### src/rtl/vram_blitter_pkg.sv
// Shared frame-buffer geometry and blitter sequencing states.
// Imported by the blitter, its clip helper, and the display path.
package vram_blitter_pkg;

  localparam int unsigned FB_COLS   = 80;
  localparam int unsigned FB_ROWS   = 60;
  localparam int unsigned FB_ADDR_W = 13;
  localparam int unsigned FB_DATA_W = 8;

  typedef enum logic [1:0] {
    IDLE,
    CLIP,
    WRITE,
    FIN
  } blit_state_e;

endpackage

### src/rtl/vram_blitter_rect_clip.sv
// Combinational clip of a fill rectangle against the character grid.
// Produces the exclusive right/bottom bounds and an empty flag.
module vram_blitter_rect_clip
  import vram_blitter_pkg::*;
#(
  parameter int unsigned COLS = FB_COLS,
  parameter int unsigned ROWS = FB_ROWS
) (
  input  logic [6:0] x0,
  input  logic [5:0] y0,
  input  logic [6:0] w,
  input  logic [5:0] h,
  output logic [6:0] x1,
  output logic [5:0] y1,
  output logic       empty
);

  logic [7:0] x_sum;
  logic [6:0] y_sum;

  // Widened sums so large origins plus large extents cannot wrap back on-screen.
  always_comb begin
    x_sum = {1'b0, x0} + {1'b0, w};
    y_sum = {1'b0, y0} + {1'b0, h};
    x1    = (x_sum > 8'(COLS)) ? 7'(COLS) : x_sum[6:0];
    y1    = (y_sum > 7'(ROWS)) ? 6'(ROWS) : y_sum[5:0];
    empty = (x0 >= 7'(COLS)) || (y0 >= 6'(ROWS)) || (w == 7'd0) || (h == 6'd0);
  end

endmodule

### src/rtl/vram_blitter.sv
// Rectangle-fill engine writing cell bytes into the back frame buffer,
// optionally followed by a one-cycle buffer swap request.
module vram_blitter
  import vram_blitter_pkg::*;
#(
  parameter int unsigned COLS   = FB_COLS,
  parameter int unsigned ROWS   = FB_ROWS,
  parameter int unsigned ADDR_W = FB_ADDR_W,
  parameter int unsigned DATA_W = FB_DATA_W
) (
  input  logic              a_clk,
  input  logic              rst,
  input  logic              cmd_valid,
  output logic              cmd_ready,
  input  logic [6:0]        cmd_x0,
  input  logic [5:0]        cmd_y0,
  input  logic [6:0]        cmd_w,
  input  logic [5:0]        cmd_h,
  input  logic [DATA_W-1:0] cmd_data,
  input  logic              cmd_commit,
  output logic              a_wr,
  output logic [ADDR_W-1:0] a_addr,
  output logic [DATA_W-1:0] a_din,
  output logic              commit,
  output logic              busy,
  output logic              done
);

  localparam logic [ADDR_W-1:0] ColsA = ADDR_W'(COLS);

  blit_state_e       state_q, state_d;
  logic [6:0]        x0_q, x0_d, w_q, w_d, x_q, x_d;
  logic [5:0]        y0_q, y0_d, h_q, h_d, y_q, y_d;
  logic [DATA_W-1:0] data_q, data_d;
  logic              cmt_q, cmt_d;
  logic [ADDR_W-1:0] rowbase_q, rowbase_d;
  logic              a_wr_q, a_wr_d;
  logic [ADDR_W-1:0] a_addr_q, a_addr_d;
  logic [DATA_W-1:0] a_din_q, a_din_d;
  logic              commit_q, commit_d;
  logic              done_q, done_d;

  logic [6:0]        clip_x1;
  logic [5:0]        clip_y1;
  logic              clip_empty;
  logic [ADDR_W-1:0] row_init;

  // Captured fields are stable after acceptance, so the clip result is too.
  vram_blitter_rect_clip #(
    .COLS (COLS),
    .ROWS (ROWS)
  ) u_clip (
    .x0    (x0_q),
    .y0    (y0_q),
    .w     (w_q),
    .h     (h_q),
    .x1    (clip_x1),
    .y1    (clip_y1),
    .empty (clip_empty)
  );

  always_comb begin
    state_d   = state_q;
    x0_d      = x0_q;
    y0_d      = y0_q;
    w_d       = w_q;
    h_d       = h_q;
    data_d    = data_q;
    cmt_d     = cmt_q;
    x_d       = x_q;
    y_d       = y_q;
    rowbase_d = rowbase_q;
    a_wr_d    = 1'b0;
    a_addr_d  = a_addr_q;
    a_din_d   = a_din_q;
    commit_d  = 1'b0;
    done_d    = 1'b0;
    row_init  = ADDR_W'(y0_q) * ColsA;

    unique case (state_q)
      IDLE: begin
        if (cmd_valid) begin
          x0_d    = cmd_x0;
          y0_d    = cmd_y0;
          w_d     = cmd_w;
          h_d     = cmd_h;
          data_d  = cmd_data;
          cmt_d   = cmd_commit;
          state_d = CLIP;
        end
      end
      CLIP: begin
        if (clip_empty) begin
          state_d  = FIN;
          done_d   = 1'b1;
          commit_d = cmt_q;
        end else begin
          state_d   = WRITE;
          x_d       = x0_q;
          y_d       = y0_q;
          rowbase_d = row_init;
          a_wr_d    = 1'b1;
          a_addr_d  = row_init + ADDR_W'(x0_q);
          a_din_d   = data_q;
        end
      end
      WRITE: begin
        // x_q/y_q track the cell currently on the write port.
        if (x_q == clip_x1 - 7'd1) begin
          if (y_q == clip_y1 - 6'd1) begin
            state_d  = FIN;
            done_d   = 1'b1;
            commit_d = cmt_q;
          end else begin
            x_d       = x0_q;
            y_d       = y_q + 6'd1;
            rowbase_d = rowbase_q + ColsA;
            a_wr_d    = 1'b1;
            a_addr_d  = rowbase_q + ColsA + ADDR_W'(x0_q);
            a_din_d   = data_q;
          end
        end else begin
          x_d      = x_q + 7'd1;
          a_wr_d   = 1'b1;
          a_addr_d = rowbase_q + ADDR_W'(x_q) + ADDR_W'(1);
          a_din_d  = data_q;
        end
      end
      FIN: begin
        state_d = IDLE;
      end
      default: begin
        state_d = IDLE;
      end
    endcase
  end

  always_ff @(posedge a_clk) begin
    if (rst) begin
      state_q   <= IDLE;
      x0_q      <= '0;
      y0_q      <= '0;
      w_q       <= '0;
      h_q       <= '0;
      data_q    <= '0;
      cmt_q     <= 1'b0;
      x_q       <= '0;
      y_q       <= '0;
      rowbase_q <= '0;
      a_wr_q    <= 1'b0;
      a_addr_q  <= '0;
      a_din_q   <= '0;
      commit_q  <= 1'b0;
      done_q    <= 1'b0;
    end else begin
      state_q   <= state_d;
      x0_q      <= x0_d;
      y0_q      <= y0_d;
      w_q       <= w_d;
      h_q       <= h_d;
      data_q    <= data_d;
      cmt_q     <= cmt_d;
      x_q       <= x_d;
      y_q       <= y_d;
      rowbase_q <= rowbase_d;
      a_wr_q    <= a_wr_d;
      a_addr_q  <= a_addr_d;
      a_din_q   <= a_din_d;
      commit_q  <= commit_d;
      done_q    <= done_d;
    end
  end

  assign cmd_ready = (state_q == IDLE);
  assign busy      = (state_q != IDLE);
  assign a_wr      = a_wr_q;
  assign a_addr    = a_addr_q;
  assign a_din     = a_din_q;
  assign commit    = commit_q;
  assign done      = done_q;

endmodule

### config.mk
export PLATFORM = ihp-sg13g2
export DESIGN_NAME = vram_blitter
export DESIGN_NICKNAME = d
export VERILOG_FILES = /design/src/rtl/vram_blitter_pkg.sv /design/src/rtl/vram_blitter_rect_clip.sv /design/src/rtl/vram_blitter.sv
export SDC_FILE = /design/constraint.sdc
export NUM_CORES = 1
export LEC_CHECK = 0
export ABC_AREA = 1
export BUFFER_PORTS_ARGS = -buffer_cell sg13g2_buf_2
export CAP_MARGIN = 20
export CORE_UTILIZATION = 45
export DETAILED_ROUTE_END_ITERATION = 10
export GPL_TIMING_DRIVEN = 0
export SLEW_MARGIN = 20
export SYNTH_ARGS = -nofsm -noshare
export SYNTH_HDL_FRONTEND = slang
export SYNTH_SLANG_ARGS = --single-unit
### constraint.sdc
create_clock -name a_clk -period 2.5 [get_ports a_clk]
set_input_delay 0.5 -clock a_clk [delete_from_list [all_inputs] [get_ports a_clk]]
set_output_delay 0.5 -clock a_clk [all_outputs]
set_load 0.01 [all_outputs]
==> metrics.txt <==
CTS tree=built; post-synthesis sequential area ratio=0.3756; total die area=0.03614 sq mm; Total GRT Usage=0.09197; core area=0.02337 sq mm; ys flop type=dfrbpq_1; share of cells above drive strength 1=0.1737; Netlist cell types=32; Slew Viols, Final=0; critical path's largest stage delay=0.20 ns; commonest cells after routing, fill and taps aside=118 x inv_1, 117 x nand2_1, 88 x buf_1; FMAX=421.6 MHz; Arr. time, crit path=2.55 ns; Finish-stage setup viols=0; die width=190.1 um; Avg Cell Area, Syn=13.04 sq um; via count=5821; pin count of the biggest net entering global routing=17; later-pin clock latency in the skew report=0.30 ns; 1st-iter DRT viols=347; Final HPWL DP=18.88 mm; Tcrit/Tclk final=0.9488; clock sinks=83; register area=0.004075 sq mm; total grt overflow=0; wire per inst=22.38 um; RSZ-0062 raised after global routing=true; PortBufs=62; Die H=190.1 um; vias in the first global route=5898; global-route wire length before repair=37.98 mm; commonest non-fill, non-tap cell in the layout=inv_1; Post-Syn Area=0.01083 sq mm; DR DRC count=0; final antenna-violating net count=0; final setup TNS=0 ns; cts hold-fix bufs=0; WS Path Type=flop to flop; Worst R2R Start=x0_q[1]$_SDFFE_PP0P_; Tap Count=0; status=finished with violations; most frequent CP cell=nand2_2; worst r2r path cells=27; min cycle time layout=2.372 ns; initial antenna violation count=0; Peak supply drop=14.04 mV; fin nets=1098; drt via density=5.435; violated checks=max-fanout violations; critical path capture point type=flop; Clock Pin Slew Worst Setup and Hold Paths=0.03 ns; PD cells=434.4 mW/mm^2; top sig layer=Metal4; Worst Hold End=commit$_SDFF_PP0_; Synth Warn #=1; Metal3 routed WL=11.56 mm; Critical Path Start Type=flop; HP Class=flop to flop; clock skew=0.006151 ns; CTS buffer count=17; largest buffer count on any clock path=2; # IOs=64; slowest CP cell=dfrbpq_2; min-delay src=cmt_q$_SDFFE_PP0P_; synthesized instance count=830; area of the multi-input gates=0.005708 sq mm; Synth Register Bits=83; Worst R2R End=a_din[7]$_SDFFE_PP0P_; Rows=40; max_slew headroom=0.8482; Routed WL=23.97 mm; crit-path max FO=8; Metal2 WL=11.51 mm; Synth top area share=0.3756; Lkg Pwr=0.6842 uW; Root Buffer=buf_8; max-fanout violation count=1; top post-synthesis cells by area=dfrbpq_1 38%, nand2_1 8.0%, a21oi_1 7.2%, xnor2_1 6.6%, inv_1 5.3%; hold depth=2; Area Overhead vs Synth=25.57%; drt pass-1 iters=5; max cap viols=0; flop-to-flop setup slack=0.13 ns; gp weighted congestion=0.5153; Synth area leader=dfrbpq_1; Slew @ Worst Pin=0.3806 ns; total design power=5905 uW; Ant. Diodes=0; Fin. Hold Viols=0; filler cell count=1328; Initial Util=0.4633; CTS H-tree depth=4; Crit path required time=2.68 ns; WL Metal4=904 um
-- state kept, by name (all words and copies together) (netlist names), 7 cells and up --
signal and count:
a_addr 13, rowbase_q 9, a_din 8, data_q 8, w_q 7, x0_q 7, x_q 7
-- cell families after synthesis --
kind of cell | share of synthesized area
AND/OR/NAND/NOR | 0.2908
AO/OA/AOI/OAI | 0.1290
flip-flops | 0.3756
other | 0.0006704
buffers and inverters | 0.1007
XOR/XNOR | 0.1032
-- Yosys cell counts, types with 8 or more instances --
master and n:
xnor2_1 49, o21ai_1 46, inv_1 105, nor2_2 21, buf_1 35, a21oi_1 86, a21oi_2 9, buf_2 8
nor2_1 69, dfrbpq_1 83, nand2b_1 10, xor2_1 28, nand2_2 21, nand3_1 57, nand4_1 34, nand2_1 120
-- per-stage QoR --
| step | util | setup slack [ns] | cells | area [sq um] | hold slack [ns] |
|---|---|---|---|---|---|
| final | 0.5818 | 0.1281 | 1071 | 13600 | 0.2932 |
| after global routing | 0.5818 | -0.08527 | 1071 | 13600 | 0.3060 |
| after CTS | 0.5623 | -0.005743 | 1043 | 13140 | 0.2980 |
| after detailed placement | 0.5243 | -0.4973 | 1011 | 12250 | 0.2822 |
| after global placement | 0.5128 | 0.04516 | 974 | 11980 | 0.2810 |
| after floorplan | - | 0.4757 | 912 | 11420 | 0.2588 |
-- where the power goes --
part           internal [uW]  switching (uW)
Combinational            963            1190
Clock                    973             454
Sequential              2190             131
Total                   4130            1780
-- per-layer routing --
layer | up-vias | GRT usage
Metal5 | - | 0
Metal4 | 0 | 0.0009885
Metal3 | 130 | 0.1586
Metal2 | 2563 | 0.2136
Metal1 | 3128 | -
-- critical path: cells and delay by family (launching register included) --
kind                   cells  cell delay (ns)
flip-flops                 1             0.20
buffers and inverters      7             0.54
AND/OR/NAND/NOR           19             1.41
AO/OA/AOI/OAI              1             0.09
-- how the worst max path moves through the flow --
stage | endpoint | from | slack, ns
global placement | a_din[7]$_SDFFE_PP0P_ | x0_q[0]$_SDFFE_PP0P_ | 0.05
finish | a_din[7]$_SDFFE_PP0P_ | x0_q[1]$_SDFFE_PP0P_ | 0.13
floorplan | rowbase_q[11]$_SDFFE_PP0P_ | x0_q[0]$_SDFFE_PP0P_ | 0.48
detailed placement | a_din[7]$_SDFFE_PP0P_ | w_q[0]$_SDFFE_PP0P_ | -0.50
global route | a_din[7]$_SDFFE_PP0P_ | w_q[0]$_SDFFE_PP0P_ | -0.09
CTS | a_din[7]$_SDFFE_PP0P_ | w_q[1]$_SDFFE_PP0P_ | -0.006
-- repair_timing --
action,4_1_cts,5_1_grt
pin swaps,4,22
setup buffers,2,30
resized for setup,15,37
setup endpoints to repair,35,44
-- final cells by class --
class,instances,share of cell area
Multi-Input combinational cell,587,0.4199
Sequential cell,83,0.2997
Timing Repair Buffer,131,0.09048
Clock buffer,17,0.05512
Tie cell,83,0.04431
Inverter,107,0.04391
Buffer,50,0.04137
Clock inverter,13,0.005205
No activity file was read; power rests on OpenSTA's default activity.
